**src/rtl/serial_pkg.sv**
```systemverilog
// Shared constants and state encoding for the serial_rx UART receiver.
// Holds the 9600-baud divider, frame length and receiver FSM states.
package serial_pkg;

  localparam int CLKS_PER_BIT_9600 = 5208;
  localparam int FRAME_BITS        = 10;

  typedef enum logic [2:0] {
    S_IDLE,
    S_START,
    S_DATA,
    S_STOP,
    S_BRK
  } rx_state_t;

endpackage

```
**src/rtl/bit_sync.sv**
```systemverilog
// Two-flop synchronizer for an asynchronous level, resetting to 1.
// Ports: clk, rst_n (async active-low), d (async in), q (synchronized out).
module bit_sync (
  input  logic clk,
  input  logic rst_n,
  input  logic d,
  output logic q
);

  logic meta;

  always_ff @(posedge clk or negedge rst_n) begin
    if (!rst_n) begin
      meta <= 1'b1;
      q    <= 1'b1;
    end else begin
      meta <= d;
      q    <= meta;
    end
  end

endmodule

```
**src/rtl/serial_rx.sv**
```systemverilog
// 8N1 UART receiver with valid/ready output, frame error and overrun flags.
// Ports: sysclk, reset (async low), serialIn, rx_ready, err_clr in;
// rx_data, rx_valid, rx_busy, frame_err, overrun out.
module serial_rx
  import serial_pkg::*;
#(
  parameter int CLKS_PER_BIT = CLKS_PER_BIT_9600,
  parameter int HALF_BIT     = CLKS_PER_BIT / 2
) (
  input  logic       sysclk,
  input  logic       reset,
  input  logic       serialIn,
  input  logic       rx_ready,
  input  logic       err_clr,
  output logic [7:0] rx_data,
  output logic       rx_valid,
  output logic       rx_busy,
  output logic       frame_err,
  output logic       overrun
);

  localparam int CW = $clog2(CLKS_PER_BIT);
  localparam logic [CW-1:0] CNT_LAST = CW'(CLKS_PER_BIT - 1);
  localparam logic [CW-1:0] CNT_HALF = CW'(HALF_BIT - 1);

  logic            line;
  rx_state_t       state_q, state_d;
  logic [CW-1:0]   cnt_q, cnt_d;
  logic [2:0]      idx_q, idx_d;
  logic [7:0]      shreg_q, shreg_d;
  logic            deliver;
  logic            stop_bad;

  bit_sync u_sync (
    .clk   (sysclk),
    .rst_n (reset),
    .d     (serialIn),
    .q     (line)
  );

  always_ff @(posedge sysclk or negedge reset) begin
    if (!reset) begin
      state_q <= S_IDLE;
      cnt_q   <= '0;
      idx_q   <= '0;
      shreg_q <= '0;
    end else begin
      state_q <= state_d;
      cnt_q   <= cnt_d;
      idx_q   <= idx_d;
      shreg_q <= shreg_d;
    end
  end

  always_comb begin
    state_d  = state_q;
    cnt_d    = cnt_q;
    idx_d    = idx_q;
    shreg_d  = shreg_q;
    deliver  = 1'b0;
    stop_bad = 1'b0;
    unique case (state_q)
      S_IDLE: begin
        if (!line) begin
          state_d = S_START;
          cnt_d   = '0;
        end
      end
      S_START: begin
        if (cnt_q == CNT_HALF) begin
          cnt_d   = '0;
          idx_d   = '0;
          // A line back high at mid start bit was only a glitch.
          state_d = line ? S_IDLE : S_DATA;
        end else begin
          cnt_d = cnt_q + CW'(1);
        end
      end
      S_DATA: begin
        if (cnt_q == CNT_LAST) begin
          cnt_d          = '0;
          shreg_d[idx_q] = line;
          idx_d          = idx_q + 3'd1;
          if (idx_q == 3'd7) state_d = S_STOP;
        end else begin
          cnt_d = cnt_q + CW'(1);
        end
      end
      S_STOP: begin
        if (cnt_q == CNT_LAST) begin
          cnt_d = '0;
          if (line) begin
            deliver = 1'b1;
            state_d = S_IDLE;
          end else begin
            stop_bad = 1'b1;
            state_d  = S_BRK;
          end
        end else begin
          cnt_d = cnt_q + CW'(1);
        end
      end
      S_BRK: begin
        // Wait out a held-low line so it never restarts a frame.
        if (line) state_d = S_IDLE;
      end
      default: state_d = S_IDLE;
    endcase
  end

  always_ff @(posedge sysclk or negedge reset) begin
    if (!reset) begin
      rx_data   <= '0;
      rx_valid  <= 1'b0;
      frame_err <= 1'b0;
      overrun   <= 1'b0;
    end else begin
      frame_err <= stop_bad;
      if (deliver && (!rx_valid || rx_ready)) begin
        rx_data  <= shreg_q;
        rx_valid <= 1'b1;
      end else if (rx_valid && rx_ready) begin
        rx_valid <= 1'b0;
      end
      // A drop beats a same-cycle clear so the event is not lost.
      if (deliver && rx_valid && !rx_ready) begin
        overrun <= 1'b1;
      end else if (err_clr) begin
        overrun <= 1'b0;
      end
    end
  end

  assign rx_busy = (state_q != S_IDLE);

endmodule

```
**config.mk**
```make
export PLATFORM = ihp-sg13g2
export DESIGN_NAME = serial_rx
export DESIGN_NICKNAME = d
export VERILOG_FILES = /design/src/rtl/serial_pkg.sv /design/src/rtl/bit_sync.sv /design/src/rtl/serial_rx.sv
export SDC_FILE = /design/constraint.sdc
export NUM_CORES = 1
export LEC_CHECK = 0
export CORE_MARGIN = 25
export CORE_UTILIZATION = 44
export CTS_CLUSTER_DIAMETER = 120
export CTS_CLUSTER_SIZE = 4
export DETAILED_ROUTE_END_ITERATION = 8
export DONT_BUFFER_PORTS = 1
export SYNTH_ARGS = -nofsm -noshare
export SYNTH_HDL_FRONTEND = slang
export SYNTH_HIERARCHICAL = 1
export SYNTH_SLANG_ARGS = --single-unit
```
**constraint.sdc**
```tcl
create_clock -name sysclk -period 1.55 [get_ports sysclk]
set_input_delay 0.2325 -clock sysclk [delete_from_list [all_inputs] [get_ports sysclk]]
set_output_delay 0.2325 -clock sysclk [all_outputs]
set_load 0.02 [all_outputs]
```
==> results of run 1 <==
-- logic make-up (layout without fill, tap and decap cells) --
family,count (synthesis),in the layout,synth area share [%]
xor+xnor,9,9,3.54
compound gates,26,26,7.08
buf+inv,20,28,4.92
mux,18,18,8.91
simple gates,88,88,22.4
flops,40,40,53.2
-- report_power, final --
part           total (mW)  internal (mW)  switching, mW
registers            1.54           1.49         0.0564
clock network       0.427          0.212          0.214
logic               0.121         0.0573         0.0637
total                2.09           1.76          0.334
-- state kept, by name (all words and copies together), names as in the netlist --
name,count
idx_q,3
frame_err,1
u_sync/meta,1
cnt_q,13
shreg_q,8
overrun,1
state_q,3
u_sync/q,1
rx_valid,1
rx_data,8
-- worst min path at each step --
stage | to | slack [ns] | cells past startpoint
5_1_grt | u_sync/meta | 0.01 | 1
3_5_place_dp | u_sync/q | 0.19 | 0
4_1_cts | u_sync/meta | 0.03 | 1
2_1_floorplan | u_sync/q | 0.18 | 0
3_3_place_gp | u_sync/q | 0.18 | 0
6_report | u_sync/meta | 0.04 | 1
-- synthesized netlist by cell type, types with 2 or more instances --
cell       n  area [um2]
inv_1     10        54.4
xor2_1     5        72.6
inv_2      2        14.5
a21oi_1   10        90.7
a22oi_1    2        21.7
nor4_1     5        54.4
mux2_1    17         308
and2_1     3        27.2
buf_4      2        29.0
buf_8      2        47.2
o21ai_1    8        72.6
or2_1      2        18.1
or3_1      2        25.4
and4_1     2        29.0
nor2_1    17         123
nor3_1    10        90.7
nand2_1   14         102
and3_1     3        38.1
a21o_1     6        76.2
xnor2_1    4        58.1
dfrbpq_1  40        1960
nand4_1   10         109
nand2b_1   2        18.1
nand3_1   12         109
buf_1      3        21.8
-- final cells by class --
type                            instances  area, um2  area share [%]
Sequential cell                        40       1960            52.2
Multi-Input combinational cell        141       1550            41.2
Clock buffer                            9        131            3.48
Inverter                               12       68.9            1.84
Timing Repair Buffer                    7       50.8            1.35
-- critical path, cell delays in order, from the launching register on --
cell and delay (ns):
dfrbpq_1 0.23, nor4_2 0.17, and4_2 0.24, and4_1 0.26, nand4_1 0.20, mux2_1 0.17
-- per-stage QoR --
| stage | hold WS, ns | cells |
|---|---|---|
| 5_1_grt | 0.0118 | 209 |
| 4_1_cts | 0.0288 | 209 |
| 6_report | 0.0445 | 209 |
| 2_1_floorplan | 0.184 | 201 |
| 3_5_place_dp | 0.188 | 200 |
| 3_3_place_gp | 0.185 | 200 |
-- routing by layer --
layer	GRT usage [%]	share of wire [%]	vias to the layer above
Metal5	0	0	-
Metal2	10.3	51	647
Metal1	-	-	763
Metal3	6.53	45	46
Metal4	0	4.0	0
==> key figures, run 1 <==
Logic synthesis
  • Synthesized area: ~3700 um2
  • Cells after synthesis: 201
  • Post-Syn Nets: 206
  • Mean Syn Cell Area: 18.3 um2
  • Synth cell types: 33
  • Number of synthesized register bits: 40
  • Yosys warning total: 4
  • Seq/Total Area, Yosys: between 50% and 60%
  • Ys flop type: dfrbpq_1

Pwr
  • Worst VDD drop: around 4500 uV
  • Pleak: ~260 nW
  • Pwr dens: between 500 and 600 nW/um2
  • Overall power: around 2.1 mW

CTS
  • Clock latency on the worst-skew pair: between 0.2 and 0.25 ns
  • CTS sink cnt: 40
  • Post-cts resize count: 0
  • CTS tree: built
  • Post-CTS setup buffers: 0
  • Max Buffers Root-to-Sink: 2
  • Htree depth: 3
  • CTS Buf Count: 9
  • Hold buffer count at CTS: 0
  • Clock-pin slew on the worst setup and hold paths: roughly 0.040 ns
  • Root buf cell: buf_4

Timing
  • Slew @ Worst Pin: 0.302 ns
  • Min Tclk post-route: roughly 1.4 ns
  • Setup Skew: 0.00227 ns
  • Worst-case headroom to the max-slew limit: 88.0%
  • Final hold vios: 0
  • FMAX: between 0.7 and 0.8 GHz
  • Period utilization: approximately nine tenths
  • Max-fanout violation count: 0
  • Final Max Slew Viols: 0
  • Setup tns final: 0 ns
  • Post-route setup slack: roughly 0.17 ns
  • RSZ-0062 raised after global routing: no
  • Final Setup Violations: 0

Global routing
  • Largest net degree at the start of global routing: a little over 40
  • Global-route usage over all layers: slightly above 4%
  • Vias in the first global route: between 1,000 and 1,500
  • Gr ovfl total: 0
  • Antenna violations before repair: 0
  • First-pass GRT wire length: roughly 9000 um

Detailed routing
  • Antenna-violating nets left: 0
  • Post-route DRC: 0
  • Wirelength per Cell: ~26 um
  • Metal4 WL: between 200 and 250 um
  • Post-Route WL: about 5500 um
  • Vias: between 1,000 and 1,500
  • Metal2 Wirelength: roughly 2800 um
  • DRT Pass-1 Iters: 4
  • Metal3 wire length: approximately 2400 um
  • Vias per cell: around 7.0
  • Iter 0 DRT Violations: 83

Placement
  • DP Worst Slack: roughly 0.18 ns
  • DPL Wire Length: 4100 um
  • IO buf count: 0
  • Dpl cell area: approximately 3600 um2
  • RePlAce Congestion: between 0.4 and 0.5

Layout
  • Post-layout util: between 40 and 50%
  • Share of cells above drive strength 1: 8.13%
  • Most frequent cells in the layout: dfrbpq_1 (40), nor2_1 (17), mux2_1 (17)
  • Layout area overhead: 1.87%
  • Layout Nets: approximately 220
  • Diode count: 0
  • Most common cell after layout, fill and taps aside: dfrbpq_1
  • Non-Filler Cell Area, Final: approximately 3800 um2
  • Filler Cells Inserted: a little under 500

Floorplan
  • Die W: about 140 um
  • Rows: 23
  • Die area: 20,000 um2
  • Core Area: around 7900 um2
  • Starting density of the core: roughly 47%
  • Num ports: 17
  • Die Height: around 140 um
  • Tap cells: 0

Setup path
  • Worst EP required: approximately 1.7 ns
  • Reg2reg end: shreg_q[7]
  • CP startpoint: cnt_q[3]
  • Crit path kind: flip-flop to flip-flop
  • Worst Path Max Fanout: 6
  • Reg2Reg Launch Point: cnt_q[3]
  • Nature of the critical path startpoint: flip-flop
  • Worst setup endpoint: shreg_q[7]
  • Crit end category: flip-flop
  • Reg2reg setup slack: roughly 0.17 ns
  • Critical path arrival: roughly 1.5 ns
  • Worst Reg2Reg Path Length in Cells: 5

Min path
  • Worst Hold Class: input pin to flip-flop
  • Hold Path Origin: serialIn

Run
  • Number of max-cap violations: 0

Run status
  • Status: finished clean
Note: power is estimated with default switching activity, not from simulation.
==> run 2, diff against run 1 <==
CTS_BUF_LIST = sg13g2_buf_16   (was unset)
==> run 2 against run 1 <==
Setup slack better by 0.011 ns. Critical path type unchanged. Maximum frequency is 0.79% higher. Combinational power hardly changed. Final cell count stayed put. Highest routed layer unchanged. Sequential share of layout area is 3.6 points lower. Flip-flop and latch count stayed put. Routed wire length is 0.18% lower. Register-to-register slack hardly changed. Non-clock buffer count stayed put.
==> key figures, run 2 (synthesis results as in run 1) <==
Run status
  • Status: finished clean

Detailed routing
  • Metal4 WL: 201 um (-9.0%)
  • Wirelength per Cell: 26.1 um (-0.18%)
  • Post-route DRC: 0 (unchanged)
  • Vias per cell: 7.08 (+1.6%)
  • DRT Pass-1 Iters: 6 (+2)
  • Metal3 wire length: 2420 um (-0.57%)
  • Vias: 1,480 (+1.6%)
  • Top Layer Used: Metal4
  • Post-Route WL: 5450 um (-0.18%)
  • Iter 0 DRT Violations: 102 (+23%)
  • Metal2 Wirelength: 2820 um (+0.82%)
  • Antenna-violating nets left: 0 (unchanged)

Setup path
  • Nature of the critical path startpoint: flip-flop
  • Bufs and invs on worst path: 0 (unchanged)
  • Delay-heaviest family, CP: simple AND/OR/NAND/NOR gates
  • Reg2reg setup slack: 0.18 ns (about the same)
  • Critical path arrival: 1.42 ns (-0.08 ns)
  • Worst EP required: 1.59 ns (-0.08 ns)
  • Crit path kind: flip-flop to flip-flop
  • Delay of the slowest cell on the worst path: 0.26 ns (about the same)
  • Crit end category: flip-flop
  • Slowest cell on crit path: and4_1
  • Worst Path Max Fanout: 6 (unchanged)
  • Worst path cell trace: nor4_2 -> and4_2 -> and4_1 -> nand4_1 -> mux2_1

Floorplan
  • Core Area: 7890 um2 (unchanged)
  • Num ports: 17 (unchanged)
  • Tap cells: 0 (unchanged)
  • Starting density of the core: 46.7% (unchanged)
  • Die W: 142 um (unchanged)
  • Die Height: 142 um (unchanged)
  • Die area: 20,000 um2 (unchanged)
  • Rows: 23 (unchanged)

Timing
  • Slew @ Worst Pin: 0.302 ns (+0.000728 ns)
  • Setup Skew: 0.00408 ns (+0.00181 ns)
  • Final hold vios: 0 (unchanged)
  • Setup tns final: 0 ns (unchanged)
  • Final Setup Violations: 0 (unchanged)
  • Final Max Slew Viols: 0 (unchanged)
  • Max-fanout violation count: 0 (unchanged)
  • Worst-case headroom to the max-slew limit: 87.9% (about the same)
  • Period utilization: 88.5% (-0.70 points)
  • RSZ-0062 raised after global routing: no
  • Post-route setup slack: 0.178 ns (+0.0109 ns)
  • FMAX: 0.729 GHz (+0.79%)
  • Min Tclk post-route: 1.37 ns (-0.0109 ns)

Global routing
  • Largest net degree at the start of global routing: 41 (unchanged)
  • Vias in the first global route: 1,478 (+0.27%)
  • First-pass GRT wire length: 9110 um (about the same)
  • Gr ovfl total: 0 (unchanged)
  • Global-route usage over all layers: 4.09% (-0.0051 points)
  • Antenna violations before repair: 0 (unchanged)

Min path
  • Worst Hold Class: input pin to flip-flop

CTS
  • Clock-pin slew on the worst setup and hold paths: 0.02 ns (-0.02 ns)
  • CTS Buf Count: 9 (unchanged)
  • CTS sink cnt: 40 (unchanged)
  • Htree depth: 3 (unchanged)
  • Clock latency on the worst-skew pair: 0.16 ns (-0.07 ns)
  • CTS tree: built
  • Hold buffer count at CTS: 0 (unchanged)
  • Post-CTS setup buffers: 0 (unchanged)
  • Root buf cell: buf_16
  • Post-cts resize count: 0 (unchanged)
  • Max Buffers Root-to-Sink: 2 (unchanged)

Placement
  • IO buf count: 0 (unchanged)
  • Dpl cell area: 3630 um2 (unchanged)
  • DP Worst Slack: 0.181 ns (unchanged)
  • DPL Wire Length: 4100 um (unchanged)
  • RePlAce Congestion: 0.486 (unchanged)

Layout
  • Largest Register: cnt_q
  • Biggest regs: cnt_q x13, rx_data x8, shreg_q x8
  • Non-Filler Cell Area, Final: 4030 um2 (+7.4%)
  • Post-layout util: 51.1% (+3.5 points)
  • Register Area: 1960 um2 (unchanged)
  • Most common cell after layout, fill and taps aside: dfrbpq_1
  • Share of cells above drive strength 1: 8.13% (unchanged)
  • Most frequent cells in the layout: dfrbpq_1 (40), nor2_1 (17), mux2_1 (17)
  • Multi-input logic area: 1550 um2 (unchanged)
  • Largest register FFs: 13 (unchanged)
  • Layout Nets: 216 (unchanged)
  • Diode count: 0 (unchanged)
  • Layout area overhead: 9.40%
  • Filler Cells Inserted: 462 (-6.1%)

Pwr
  • Pwr dens: 701 nW/um2 (+26%)
  • Pleak: 259 nW (-2.3%)
  • Worst VDD drop: 5090 uV (+13%)

Run
  • Number of max-cap violations: 0 (unchanged)
run 2: changes by cell type in the layout (fill, tap and decap cells not counted):
cell | previous run | this run
buf_16 | 0 | 9
buf_4 | 9 | 0
run 2: power breakdown:
group / switching (mW) / internal [mW] / total, mW
logic: 0.0637 / 0.0573 / 0.121
registers: 0.0569 / 1.49 / 1.55
clock network: 0.312 / 0.841 / 1.15
total: 0.433 / 2.39 / 2.83
run 2: per-layer routing:
layer	up-vias	GRT usage, %
Metal3	55	6.41
Metal2	661	10.3
Metal4	0	0.117
Metal5	-	0
Metal1	764	-
run 2: final timing paths:
check	start	to	depth (start not counted)
max in group asynchronous	reset	overrun	0
min in group asynchronous	reset	cnt_q[10]	0
min reg2reg	u_sync/meta	u_sync/q	0
min	serialIn	u_sync/meta	1
max	cnt_q[3]	shreg_q[7]	5
max reg2reg	cnt_q[3]	shreg_q[7]	5
run 2: worst reg2reg max path, delay by kind of cell, from the launching register on:
kind | cells | stage delay (ns)
simple gates | 4 | 0.87
flops | 1 | 0.22
mux | 1 | 0.17
run 2: metrics by stage:
step / instances / hold slack, ns / power (mW)
floorplan: 201 / 0.184 / 1.65
CTS: 209 / 0.106 / 2.85
finish: 209 / 0.119 / 2.83
detailed placement: 200 / 0.188 / 1.68
global route: 209 / 0.105 / 2.91
global placement: 200 / 0.185 / 1.67
run 2: layout make-up:
class	count	share of cell area, %
Clock buffer	9	10.1
Inverter	12	1.71
Multi-Input combinational cell	141	38.3
Sequential cell	40	48.6
Timing Repair Buffer	7	1.26
==> run 3, diff against run 2 <==
PLACE_DENSITY = 0.67   (was unset)
==> run 3 against run 2 <==
Flip-flop and latch count is the same. First-iteration DRC count grew 2.9%. Via count shrank 3.0%. Sequential power is essentially flat. Critical path depth is the same. Routed wire length grew 1.4%. Setup slack gained 0.025 ns. Maximum frequency grew 1.9%. Clock skew grew 0.0015 ns. Sequential share of layout area shrank 0.11 points. Global-route usage is essentially flat. Highest routed layer unchanged.
==> key figures, run 3 (synthesis results as in run 1) <==
Setup path
  • Delay of the slowest cell on the worst path: 0.25 ns (about the same)
  • Reg2reg setup slack: 0.20 ns (+0.03 ns)
  • Critical path arrival: 1.39 ns (-0.03 ns)
  • Worst EP required: 1.59 ns (about the same)
  • Worst Reg2Reg Path Length in Cells: 5 (unchanged)
  • Worst Path Max Fanout: 8 (+2)
  • Nature of the critical path startpoint: flip-flop
  • Reg2reg end: rx_data[6]
  • Crit end category: flip-flop
  • Worst path cell trace: nor4_2 -> and4_2 -> nand2_1 -> nor2_2 -> mux2_1
  • Reg2Reg Launch Point: cnt_q[3]
  • Slowest cell on crit path: nor2_2
  • Crit path kind: flip-flop to flip-flop

Layout
  • Most frequent cells in the layout: dfrbpq_1 (40), nor2_1 (17), mux2_1 (17)
  • Largest Register: cnt_q
  • Layout Nets: 217 (+0.46%)
  • Diode count: 0 (unchanged)
  • Share of cells above drive strength 1: 8.57% (+0.44 points)
  • Non-Filler Cell Area, Final: 4040 um2 (+0.22%)
  • Largest register FFs: 13 (unchanged)
  • Filler Cells Inserted: 432 (-6.5%)
  • Biggest regs: cnt_q x13, rx_data x8, shreg_q x8
  • Most common cell after layout, fill and taps aside: dfrbpq_1
  • Layout area overhead: 9.65%

Timing
  • Final hold vios: 0 (unchanged)
  • Max-fanout violation count: 0 (unchanged)
  • Setup tns final: 0 ns (unchanged)
  • Setup Skew: 0.00554 ns (+0.00146 ns)
  • Final Setup Violations: 0 (unchanged)
  • RSZ-0062 raised after global routing: no
  • Min Tclk post-route: 1.35 ns (-0.0252 ns)
  • FMAX: 0.742 GHz (+1.9%)
  • Worst-case headroom to the max-slew limit: 87.2% (-0.72 points)
  • Period utilization: 86.9% (-1.6 points)
  • Final Max Slew Viols: 0 (unchanged)
  • Slew @ Worst Pin: 0.321 ns (+0.0182 ns)

CTS
  • CTS sink cnt: 40 (unchanged)
  • Clock-pin slew on the worst setup and hold paths: 0.02 ns (about the same)
  • Max Buffers Root-to-Sink: 2 (unchanged)
  • Post-cts resize count: 0 (unchanged)
  • Hold buffer count at CTS: 0 (unchanged)
  • Post-CTS setup buffers: 0 (unchanged)
  • CTS tree: built
  • Htree depth: 3 (unchanged)
  • CTS Buf Count: 9 (unchanged)
  • Root buf cell: buf_16
  • Clock latency on the worst-skew pair: 0.16 ns (about the same)

Detailed routing
  • Antenna-violating nets left: 0 (unchanged)
  • DRT Pass-1 Iters: 4 (-2)
  • Vias per cell: 6.83 (-3.5%)
  • Post-Route WL: 5530 um (+1.4%)
  • Post-route DRC: 0 (unchanged)
  • Vias: 1,435 (-3.0%)
  • Wirelength per Cell: 26.3 um (+0.97%)
  • Iter 0 DRT Violations: 105 (+2.9%)

Pwr
  • Overall power: 2.83 mW (+0.11%)
  • Pleak: 263 nW (+1.7%)
  • Pwr dens: 700 nW/um2 (-0.12%)
  • Worst VDD drop: 4320 uV (-15%)

Floorplan
  • Rows: 23 (unchanged)
  • Die W: 142 um (unchanged)
  • Tap cells: 0 (unchanged)
  • Num ports: 17 (unchanged)
  • Starting density of the core: 46.7% (unchanged)
  • Die Height: 142 um (unchanged)
  • Core Area: 7890 um2 (unchanged)
  • Die area: 20,000 um2 (unchanged)

Global routing
  • First-pass GRT wire length: 9010 um (-1.1%)
  • Gr ovfl total: 0 (unchanged)
  • Global-route usage over all layers: 4.07% (-0.025 points)
  • Vias in the first global route: 1,466 (-0.81%)
  • Largest net degree at the start of global routing: 41 (unchanged)
  • Antenna violations before repair: 0 (unchanged)

Run status
  • Status: finished clean

Placement
  • RePlAce Congestion: 0.485 (-0.35%)
  • Dpl cell area: 3630 um2 (+0.25%)
  • IO buf count: 0 (unchanged)
  • DPL Wire Length: 3950 um (-3.8%)

Run
  • Number of max-cap violations: 0 (unchanged)

Min path
  • Hold Path Sink: u_sync/meta
  • Worst Hold Class: input pin to flip-flop
  • WHS Path Cells: 1 (unchanged)
  • Hold Path Origin: serialIn
-- run 3: cell count changes in the layout (fill, tap and decap cells not counted), sizes merged --
| cell | delta |
|---|---|
| buf | +1 |
-- run 3: worst max-delay path by stage --
stage | endpoint | cells past startpoint | from
after floorplan | shreg_q[7] | 6 | cnt_q[3]
after global placement | rx_data[4] | 5 | cnt_q[3]
after detailed placement | rx_data[3] | 5 | cnt_q[3]
after CTS | rx_data[6] | 5 | cnt_q[3]
after global routing | rx_data[2] | 5 | cnt_q[3]
final | rx_data[6] | 5 | cnt_q[3]
-- run 3: routing by layer --
metal   GRT usage (%)  wire (um)  vias up
Metal1              -          -      757
Metal2           10.1       2850      646
Metal3           6.57       2540       32
Metal4              0        136        0
Metal5              0          0        -
-- run 3: stage by stage --
stage	util, %	worst slack, ns	hold slack (ns)	cells
2_1_floorplan	-	0.287	0.184	201
3_5_place_dp	46.1	0.188	0.186	201
4_1_cts	51.3	0.185	0.114	210
5_1_grt	51.3	0.0936	0.110	210
6_report	51.3	0.203	0.121	210
3_3_place_gp	46.1	0.226	0.184	201
-- run 3: power breakdown --
| part | switching [mW] | internal [mW] |
|---|---|---|
| Clock | 0.320 | 0.841 |
| Sequential | 0.0548 | 1.49 |
| Combinational | 0.0613 | 0.0574 |
-- run 3: final cells by class --
cell class	count	area, um2	share of cell area, %
Multi-Input combinational cell	141	1550	38.2
Inverter	12	68.9	1.71
Timing Repair Buffer	8	59.9	1.48
Clock buffer	9	408	10.1
Sequential cell	40	1960	48.5
-- run 3: critical path, delay by kind of cell, from the launching register on --
family	cells	cell delay, ns
flops	1	0.22
mux	1	0.21
simple gates	4	0.80
